--- config.mk ---
export PLATFORM = ihp-sg13g2
export DESIGN_NAME = nrisc_mux_arbiter_flat
export DESIGN_NICKNAME = d
export VERILOG_FILES = /design/src/rtl/nrisc_mux_arbiter_pkg.sv /design/src/rtl/nrisc_mux_arbiter_if.sv /design/src/rtl/nrisc_mux_arbiter_rr_pick.sv /design/src/rtl/nrisc_mux_arbiter.sv /design/src/flat_wrapper.sv
export SDC_FILE = /design/constraint.sdc
export NUM_CORES = 1
export LEC_CHECK = 0
export BUFFER_PORTS_ARGS = -buffer_cell sg13g2_buf_2
export CORE_MARGIN = 20
export CORE_UTILIZATION = 63
export DETAILED_ROUTE_END_ITERATION = 8
export PLACE_DENSITY_LB_ADDON = 0.15
export SLEW_MARGIN = 30
export SYNTH_ARGS = -nofsm -noshare
export SYNTH_HDL_FRONTEND = slang
export SYNTH_SLANG_ARGS = --single-unit
--- constraint.sdc ---
create_clock -name clk -period 2.65 [get_ports clk]
set_input_delay 0.53 -clock clk [delete_from_list [all_inputs] [get_ports clk]]
set_output_delay 0.53 -clock clk [all_outputs]
set_load 0.005 [all_outputs]
--- src/rtl/nrisc_mux_arbiter_pkg.sv ---
// rtl/nrisc_mux_arbiter_pkg.sv - shared constants, types and helpers for the mux arbiter
package nrisc_mux_arbiter_pkg;

  localparam int N_REQ = 16;
  localparam int SEL_W = 4;

  localparam logic [1:0] ST_IDLE  = 2'd0;
  localparam logic [1:0] ST_GRANT = 2'd1;
  localparam logic [1:0] ST_TURN  = 2'd2;

  typedef logic [N_REQ-1:0] req_vec_t;
  typedef logic [SEL_W-1:0] sel_t;

  function automatic req_vec_t onehot(input sel_t idx);
    req_vec_t v;
    v = '0;
    v[idx] = 1'b1;
    return v;
  endfunction

endpackage

--- src/rtl/nrisc_mux_arbiter_if.sv ---
// rtl/nrisc_mux_arbiter_if.sv - request/grant bundle between requesters and the mux arbiter
interface nrisc_mux_arbiter_if;
  import nrisc_mux_arbiter_pkg::*;

  req_vec_t ARB_req;
  req_vec_t ARB_gnt;
  sel_t     ARB_sel;
  logic     ARB_valid;
  logic     ARB_preempt;

  modport master (
    output ARB_req,
    input  ARB_gnt,
    input  ARB_sel,
    input  ARB_valid,
    input  ARB_preempt
  );

  modport slave (
    input  ARB_req,
    output ARB_gnt,
    output ARB_sel,
    output ARB_valid,
    output ARB_preempt
  );

endinterface

--- src/rtl/nrisc_mux_arbiter_rr_pick.sv ---
// rtl/nrisc_mux_arbiter_rr_pick.sv - combinational round-robin priority find starting at ptr
module nrisc_rr_pick
  import nrisc_mux_arbiter_pkg::*;
(
  input  req_vec_t req,
  input  sel_t     ptr,
  output logic     any,
  output sel_t     idx
);

  sel_t cand;

  // Scan from the farthest offset down so the nearest set bit to ptr is written last.
  always_comb begin
    any  = 1'b0;
    idx  = '0;
    cand = '0;
    for (int i = N_REQ - 1; i >= 0; i--) begin
      cand = ptr + SEL_W'(i);
      if (req[cand]) begin
        any = 1'b1;
        idx = cand;
      end
    end
  end

endmodule

--- src/rtl/nrisc_mux_arbiter.sv ---
// rtl/nrisc_mux_arbiter.sv - round-robin owner arbiter for the shared 16:1 datapath mux
// Break-before-make: every ownership change passes through one dead TURN cycle.
module nrisc_mux_arbiter
  import nrisc_mux_arbiter_pkg::*;
#(
  parameter int MAX_HOLD = 8,
  parameter int CNT_W    = 4
) (
  input  logic                  clk,
  input  logic                  rst_n,
  nrisc_mux_arbiter_if.slave    arb
);

  localparam logic [CNT_W-1:0] HOLD_LAST = CNT_W'((MAX_HOLD > 0) ? (MAX_HOLD - 1) : 0);
  localparam logic [CNT_W-1:0] CNT_MAX   = {CNT_W{1'b1}};

  logic [1:0]       state;
  sel_t             ptr;
  logic [CNT_W-1:0] hold_cnt;
  req_vec_t         gnt_q;
  sel_t             sel_q;
  logic             valid_q;
  logic             preempt_q;

  logic pick_any;
  sel_t pick_idx;
  logic owner_req;
  logic others_pending;
  logic hold_expired;

  nrisc_rr_pick u_pick (
    .req (arb.ARB_req),
    .ptr (ptr),
    .any (pick_any),
    .idx (pick_idx)
  );

  assign owner_req      = arb.ARB_req[sel_q];
  assign others_pending = |(arb.ARB_req & ~gnt_q);
  assign hold_expired   = (MAX_HOLD != 0) && (hold_cnt == HOLD_LAST);

  always_ff @(posedge clk or negedge rst_n) begin
    if (!rst_n) begin
      state     <= ST_IDLE;
      ptr       <= '0;
      hold_cnt  <= '0;
      gnt_q     <= '0;
      sel_q     <= '0;
      valid_q   <= 1'b0;
      preempt_q <= 1'b0;
    end else begin
      preempt_q <= 1'b0;
      case (state)
        ST_IDLE, ST_TURN: begin
          if (pick_any) begin
            state    <= ST_GRANT;
            gnt_q    <= onehot(pick_idx);
            sel_q    <= pick_idx;
            valid_q  <= 1'b1;
            hold_cnt <= '0;
          end else begin
            state <= ST_IDLE;
          end
        end
        ST_GRANT: begin
          // An owner release wins over a coincident hold expiry, so no preempt pulse then.
          if (!owner_req || (others_pending && hold_expired)) begin
            state     <= ST_TURN;
            gnt_q     <= '0;
            valid_q   <= 1'b0;
            ptr       <= sel_q + SEL_W'(1);
            hold_cnt  <= '0;
            preempt_q <= owner_req;
          end else if (others_pending) begin
            if (hold_cnt != CNT_MAX) hold_cnt <= hold_cnt + CNT_W'(1);
          end else begin
            hold_cnt <= '0;
          end
        end
        default: begin
          state     <= ST_IDLE;
          ptr       <= '0;
          hold_cnt  <= '0;
          gnt_q     <= '0;
          sel_q     <= '0;
          valid_q   <= 1'b0;
          preempt_q <= 1'b0;
        end
      endcase
    end
  end

  assign arb.ARB_gnt     = gnt_q;
  assign arb.ARB_sel     = sel_q;
  assign arb.ARB_valid   = valid_q;
  assign arb.ARB_preempt = preempt_q;

endmodule

--- src/flat_wrapper.sv ---
// flat-port wrapper written by rule: the top's interface ports become plain ports
module nrisc_mux_arbiter_flat import nrisc_mux_arbiter_pkg::*;
#(
  parameter int MAX_HOLD = 8,
  parameter int CNT_W    = 4
)
  (clk, rst_n, arb_ARB_req, arb_ARB_gnt, arb_ARB_sel, arb_ARB_valid, arb_ARB_preempt);
  nrisc_mux_arbiter_if arb_i ();
  input  logic clk;
  input  logic rst_n;
  input wire logic [$bits(arb_i.ARB_req)-1:0] arb_ARB_req;
  output wire logic [$bits(arb_i.ARB_gnt)-1:0] arb_ARB_gnt;
  output wire logic [$bits(arb_i.ARB_sel)-1:0] arb_ARB_sel;
  output wire logic [$bits(arb_i.ARB_valid)-1:0] arb_ARB_valid;
  output wire logic [$bits(arb_i.ARB_preempt)-1:0] arb_ARB_preempt;
  assign arb_i.ARB_req = arb_ARB_req;
  assign arb_ARB_gnt = arb_i.ARB_gnt;
  assign arb_ARB_sel = arb_i.ARB_sel;
  assign arb_ARB_valid = arb_i.ARB_valid;
  assign arb_ARB_preempt = arb_i.ARB_preempt;
  nrisc_mux_arbiter #(.MAX_HOLD(MAX_HOLD), .CNT_W(CNT_W)) u_core (.clk(clk), .rst_n(rst_n), .arb(arb_i));
endmodule
==> results of run 1 <==
-- what timing repair did --
action / CTS / global route
setup buffers: 0 / 10
setup endpoints to repair: 0 / 11
resized for setup: 0 / 6
-- per-stage QoR --
stage,utilization (%),TNS (ns),std cells
6_report,70.3,0,624
5_1_grt,70.3,-0.00863,624
4_1_cts,69.3,0,614
3_5_place_dp,68.2,0,605
3_3_place_gp,68.2,0,605
2_1_floorplan,-,0,548
-- area by class of cell --
| class | instances | area share (%) |
|---|---|---|
| clock buffers | 9 | 1.50 |
| multi-input cells | 419 | 65.9 |
| inverters | 37 | 2.36 |
| repair buffers | 127 | 12.2 |
| flip-flops and latches | 32 | 18.0 |
-- registers in the layout (all words and copies together), names as in the netlist --
signal,cells
u_core.arb.ARB_preempt,1
u_core.ptr,4
u_core.state,2
u_core.hold_cnt,4
u_core.arb.ARB_valid,1
u_core.arb.ARB_gnt,16
u_core.arb.ARB_sel,4
-- placed cells by master, fill, tap and decap left out --
| cell type | synthesis | routed |
|---|---|---|
| mux2_1 | 47 | 47 |
| and4_1 | 1 | 1 |
| nand3_1 | 11 | 11 |
| buf_8 | 4 | 2 |
| nor2_2 | 1 | 1 |
| buf_4 | 6 | 11 |
| inv_2 | 2 | 2 |
| a21o_1 | 18 | 18 |
| xor2_1 | 3 | 3 |
| nor3_2 | 1 | 1 |
| nor2b_1 | 8 | 8 |
| nand2b_1 | 16 | 16 |
| a22oi_1 | 25 | 25 |
| and3_1 | 3 | 3 |
| or3_1 | 4 | 4 |
| dfrbpq_1 | 32 | 32 |
| nor3_1 | 10 | 10 |
| o21ai_1 | 43 | 43 |
| buf_2 | 13 | 49 |
| mux4_1 | 43 | 43 |
| nand3b_1 | 8 | 8 |
| inv_1 | 35 | 35 |
| nor2_1 | 21 | 21 |
| nand2_2 | 3 | 4 |
| and2_1 | 20 | 20 |
| nand4_1 | 7 | 7 |
| nor4_1 | 9 | 9 |
| or2_1 | 6 | 6 |
| buf_1 | 37 | 74 |
| a21oi_2 | 0 | 1 |
| or4_1 | 1 | 1 |
| xnor2_1 | 13 | 13 |
| nand2_1 | 54 | 53 |
| a21oi_1 | 30 | 29 |
| a221oi_1 | 13 | 13 |
-- power groups by stage --
stage	clock network, W	logic [W]	registers [W]
floorplan	0	0.00297	0.000872
global placement	0	0.00365	0.000916
detailed placement	0	0.00372	0.000921
CTS	0.000238	0.00374	0.000914
global route	0.000260	0.00419	0.000923
finish	0.000236	0.00392	0.000914
-- routing by layer --
metal / wire length [um] / share of wire (%) / GRT usage [%]
Metal5: 14 / 0.071 / 0
Metal4: 1450 / 7.3 / 0.429
Metal3: 8990 / 45 / 18.2
Metal2: 9310 / 47 / 27.9
-- worst min-delay path: stages (launching register included) --
cell and delay (ns):
dfrbpq_1 0.18, inv_1 0.04, a21oi_1 0.03
-- cells by family (layout without fill, tap and decap cells) --
| group | Yosys count | count (layout) |
|---|---|---|
| compound gates | 129 | 129 |
| xor+xnor | 16 | 16 |
| buf+inv | 97 | 173 |
| flops | 32 | 32 |
| mux | 90 | 90 |
| simple gates | 184 | 184 |
-- final timing paths --
path | startpoint | end | depth (start not counted)
max in group asynchronous | rst_n | u_core.arb.ARB_gnt[13] | 3
min in group asynchronous | rst_n | u_core.arb.ARB_gnt[4] | 1
setup reg to reg | u_core.ptr[0] | u_core.arb.ARB_gnt[3] | 14
hold reg to reg | u_core.hold_cnt[3] | u_core.hold_cnt[3] | 2
hold / removal | u_core.hold_cnt[3] | u_core.hold_cnt[3] | 2
setup / recovery | u_core.ptr[0] | u_core.arb.ARB_gnt[3] | 14
==> impl_metrics.tcl, run 1 <==
set metrics [dict create \
    status "finished, final reports clean" \
    grt_max_degree 9 \
    start_util_pct 65.2 \
    port_buffers 39 \
    root_buffer "buf_4" \
    worst-path-buf-inv 4 \
    stdcell_area_mm2 0.00869 \
    fin_hold_ws_ns 0.288 \
    top_level_ports 40 \
    num_rows 29 \
    antennaDiodeCount 0 \
    grt_overflow_total 0 \
    fanout_violations 0 \
    power.share.combinational_pct 77.3 \
    synth_area_mm2 0.00806 \
    cp_slowest_cell "mux4_1" \
    first_global_vias 4547 \
    switchingPower_w 0.00231 \
    ant_nets 0 \
    ys_seq_elements 32 \
    worst_clock_skew_ns 0.00724 \
    cts.sinks 32 \
    critPathCaptureType "flip-flop" \
    yosysUniqueCellTypes 34 \
    setup_viol 0 \
    drt-total-wl_um 19800 \
    cts_hold_buf 0 \
    multiInputGateArea_mm2 0.00573 \
    ys_seq_area_share_pct 19.5 \
    setup.worst_path.start_class "flip-flop" \
    placed_cell_area_mm2 0.00844 \
    worst_pin_slew_ns 0.367 \
    detail_route.wl_per_cell_um 31.7 \
    insertion_delay_ns 0.22 \
    clk_pin_slew_ns 0.04 \
    power_leakage_nw 273 \
    path_class "reg -> reg" \
    htree_levels 3 \
    dr.pass1.iters 4 \
    max_slew_margin_pct 85.4 \
    hold_class "reg -> reg" \
    core_area_mm2 0.0124 \
    cts_buffers 9 \
    grtUsageTotal_pct 11.3 \
    synth_largest_area_cell "mux4_1" \
    intPower_w 0.00277 \
    period_needed_ns 2.50 \
    finalPower_w 0.00507 \
    synth_compound_area_share_pct 16.8 \
    p_sw_share_pct 45.4 \
    synth.area.mux_share_pct 30.9 \
    syn_area_per_cell_um2 14.7 \
    crit_required_ns 2.73 \
    dieArea_mm2 0.0234 \
    cts_tree "done" \
    ys.flop_type "dfrbpq_1" \
    rsz0062_at_grt "true" \
    crit_chain "buf_8 -> buf_1 -> mux2_1 -> mux2_1 -> buf_1 -> mux4_1 -> nor2_1 -> mux2_1 -> o21ai_1 -> a22oi_1 -> a21o_1 -> buf_1 -> nand2b_1 -> o21ai_1" \
    syn_nets 566 \
    yosys.area.top_type_share_pct 20.3 \
    ys_warn_count 1 \
    pwr-share-clk_pct 4.7 \
    vias_per_cell 7.71 \
    cp.arrival_ns 2.58 \
    synth_most_common_cell "nand2_1" \
    synthToLayoutAreaGrowth_pct 7.81 \
    slowest_delay_ns 0.30 \
    power.density_mw_per_mm2 584 \
    post_route_cells_drive_above_1_share_pct 11.4 \
    netlist_top_cells_area "mux4_1 (20%), dfrbpq_1 (19%), mux2_1 (11%), nand2_1 (4.9%), o21ai_1 (4.8%)" \
    hold_violations 0 \
    max_cap_violations 0 \
    crit_path_max_fanout 6 \
    fp.dieH_um 153 \
    drtIter0Drc 444 \
    synthCells 548 \
    cpLargestDelayFamily "multiplexers" \
    final-max-slew-violation-count 0 \
    synth_comb_area_leader "multiplexers" \
    place_ws_ns 0.0756 \
    nNetsFinal 644 \
    vias 4808 \
    power_frac_seq_pct 18.0 \
    antenna_found_initial 0 \
    post-route-drc-count 0 \
    irDropWorstVdd_mv 11.4 \
    die_width_um 153 \
    fin_crit_sh_pct 94.2 \
    tapCellCount 0 \
    synth_common_cells "nand2_1 (54), mux2_1 (47), mux4_1 (43), o21ai_1 (43), buf_1 (37)" \
    fin_ws_ns 0.153 \
    synthXorXnorAreaFrac_pct 2.88 \
    grt_first_pass_wirelength_um 31100 \
    fillers 634 \
    hpwl_um 16000 \
    regArea_mm2 0.00157 \
    cts.path.max_buffers 2 \
    place.gp.congestion 0.577 \
    synth-simple-area-share_pct 20.4 \
    fmax_mhz 400 \
    regToRegSetupSlack_ns 0.15 \
]
Power figures use the tool's default switching activity.
==> run 2: changes to the inputs <==
Settings changed: SYNTH_HIERARCHICAL set to 1.
==> run 2 against run 1 <==
  * Global-route usage decreased by 1.3 points
  * Count of clock-buffer cells in the layout unchanged
  * Sequential power increased by 0.9%
  * Worst hold slack improved by 0.014 ns
  * Sequential share of layout area increased by 1.3 points
  * Combinational power decreased by 9.7%
  * Critical path type unchanged
  * Largest cell class unchanged
  * Largest power group unchanged
==> impl_metrics.tcl, run 2 <==
set metrics [dict create \
    fmax_mhz 404 \
    wl_metal4_um 1140 \
    grtUsageTotal_pct 10.0 \
    fanout_violations 0 \
    crit_required_ns 2.75 \
    start_util_pct 66.4 \
    ys_seq_area_share_pct 20.2 \
    post-route-drc-count 0 \
    power.density_mw_per_mm2 578 \
    port_buffers 39 \
    top_level_ports 40 \
    intPower_w 0.00265 \
    grt_max_degree 9 \
    pwr-share-clk_pct 4.9 \
    hold_violations 0 \
    hpwl_um 13500 \
    largest_reg_flops 16 \
    regToRegSetupSlack_ns 0.18 \
    synth_common_cells "nor2_1 (45), mux2_1 (43), dfrbpq_1 (32), nand2_1 (31)" \
    insertion_delay_ns 0.21 \
    period_needed_ns 2.47 \
    detail_route.wl_per_cell_um 28.9 \
    clk_pin_slew_ns 0.04 \
    path_class "reg -> reg" \
    vias 4155 \
    status "finished, final reports clean" \
    cts.path.max_buffers 2 \
    power_frac_seq_pct 19.7 \
    setup_viol 0 \
    first_global_vias 3941 \
    max_cap_violations 0 \
    p_sw_share_pct 43.5 \
    r2r_start "u_core/ptr[1]" \
    drt-total-wl_um 16500 \
    synth_largest_area_cell "dfrbpq_1" \
    setup.worst_path.start_class "flip-flop" \
    vias_per_cell 7.28 \
    core_area_mm2 0.0117 \
    cts.sinks 32 \
    grt_overflow_total 0 \
    synth_area_mm2 0.00776 \
    place.gp.congestion 0.527 \
    hold_class "reg -> reg" \
    most-common-layout-cells "buf_1 (50), buf_2 (45), nor2_1 (45)" \
    rsz0062_at_grt "false" \
    layout_commonest_cell "buf_1" \
    crit_path_max_fanout 8 \
    min_from "u_core/hold_cnt[3]" \
    grt_first_pass_wirelength_um 26000 \
    crit_path_start "u_core/ptr[1]" \
    irDropWorstVdd_mv 9.84 \
    nNetsFinal 591 \
    antenna_found_initial 0 \
    fp.dieH_um 151 \
    switchingPower_w 0.00204 \
    post_route_cells_drive_above_1_share_pct 19.1 \
    cts_tree "done" \
    yosysUniqueCellTypes 39 \
    ys_seq_elements 32 \
    cp.arrival_ns 2.57 \
    ys_warn_count 5 \
    power.share.combinational_pct 75.5 \
    wl_metal3_um 6460 \
    wl_metal2_um 8840 \
    drtIter0Drc 336 \
    critPathCaptureType "flip-flop" \
    die_width_um 151 \
    syn_nets 515 \
    fin_ws_ns 0.177 \
    netlist_top_cells_area "dfrbpq_1 (20%), mux4_1 (14%), mux2_1 (10%), mux2_2 (5.7%), nor2_1 (4.2%)" \
    num_rows 28 \
    dieArea_mm2 0.0228 \
    ys.flop_type "dfrbpq_1" \
    ant_nets 0 \
    yosys.area.top_type_share_pct 20.2 \
    place_ws_ns -0.0177 \
    dr.pass1.iters 5 \
    cts_hold_buf 0 \
    tapCellCount 0 \
    cts_buffers 9 \
    final-max-slew-violation-count 0 \
    worst_clock_skew_ns 0.00497 \
    antennaDiodeCount 0 \
    synthCells 497 \
    worst_pin_slew_ns 0.402 \
    htree_levels 3 \
    finalPower_w 0.00469 \
    synthToLayoutAreaGrowth_pct 4.61 \
    synth_most_common_cell "nor2_1" \
    max_slew_margin_pct 84.0 \
    power_leakage_nw 274 \
    fin_crit_sh_pct 93.3 \
    syn_area_per_cell_um2 15.6 \
    root_buffer "buf_4" \
]
==> run 2: cell types whose count changed after synthesis, sizes merged, moves of 10 or more <==
cell,before,now
nor2,22,47
nand2,57,34
buf,60,39
mux2,47,65
mux4,43,28
a22oi,25,11
o21ai,43,30
inv,37,26
nor2b,8,18
==> run 2: cell type report <==
cell class,count,area (um2)
Fill cell,565,3570
Multi-Input combinational cell,400,5330
Clock buffer,9,131
Timing Repair Buffer,104,938
Sequential cell,32,1570
Inverter,26,143
==> run 2: metal layers <==
layer | global-route usage [%] | part of all wire (%)
Metal5 | 0 | 0.20
Metal4 | 0.288 | 6.9
Metal3 | 13.9 | 39
Metal2 | 27.6 | 54
==> run 2: logic make-up after synthesis <==
group	after synthesis	share of synthesized area (%)
and+or+nand+nor	196	23.3
muxes	93	29.5
xor gates and xnor gates	11	2.06
DFF	32	20.2
buffers and inverters	65	11.3
AOI/OAI and AO/OA	100	13.6
==> run 2: through the flow <==
stage          hold slack (ns)  setup TNS, ns  cells  util [%]  area (um2)
6_report                 0.303              0    571      69.4        8110
5_1_grt                  0.319              0    571      69.4        8110
4_1_cts                  0.298              0    568      69.0        8070
3_5_place_dp             0.287        -0.0209    559      67.9        7930
3_3_place_gp             0.289              0    559      67.9        7930
2_1_floorplan            0.269              0    497         -        7760
==> run 2: path summary, 6_finish.rpt <==
| path | to | cells after the start |
|---|---|---|
| hold reg to reg | u_core/hold_cnt[3] | 2 |
| setup / recovery | u_core/arb.ARB_gnt[1] | 13 |
| hold / removal | u_core/hold_cnt[3] | 2 |
| setup reg to reg | u_core/arb.ARB_gnt[1] | 13 |
| min in group asynchronous | u_core/hold_cnt[3] | 1 |
| max in group asynchronous | u_core/arb.ARB_gnt[6] | 4 |
==> run 2: timing repair <==
item / in CTS / in global routing
setup buffers: 0 / 3
setup endpoints to repair: 1 / 15
pin swaps: 0 / 2
resized for setup: 1 / 7
==> run 2: power groups by stage <==
stage	Sequential [W]	Combinational (W)	Clock, W
detailed placement	0.000929	0.00343	0
CTS	0.000922	0.00344	0.000232
floorplan	0.000870	0.00299	0
finish	0.000922	0.00354	0.000229
global route	0.000935	0.00380	0.000253
global placement	0.000927	0.00335	0
==> run 2: worst max-delay path, cell delays in order (launching register included) <==
cell,delay (ns)
dfrbpq_2,0.25
buf_8,0.12
buf_2,0.16
mux2_2,0.22
mux4_1,0.24
mux2_2,0.21
nor4_1,0.15
nor2_1,0.06
a221oi_1,0.23
o21ai_1,0.10
a21o_2,0.19
nand2b_2,0.17
nor3_1,0.11
mux2_2,0.12
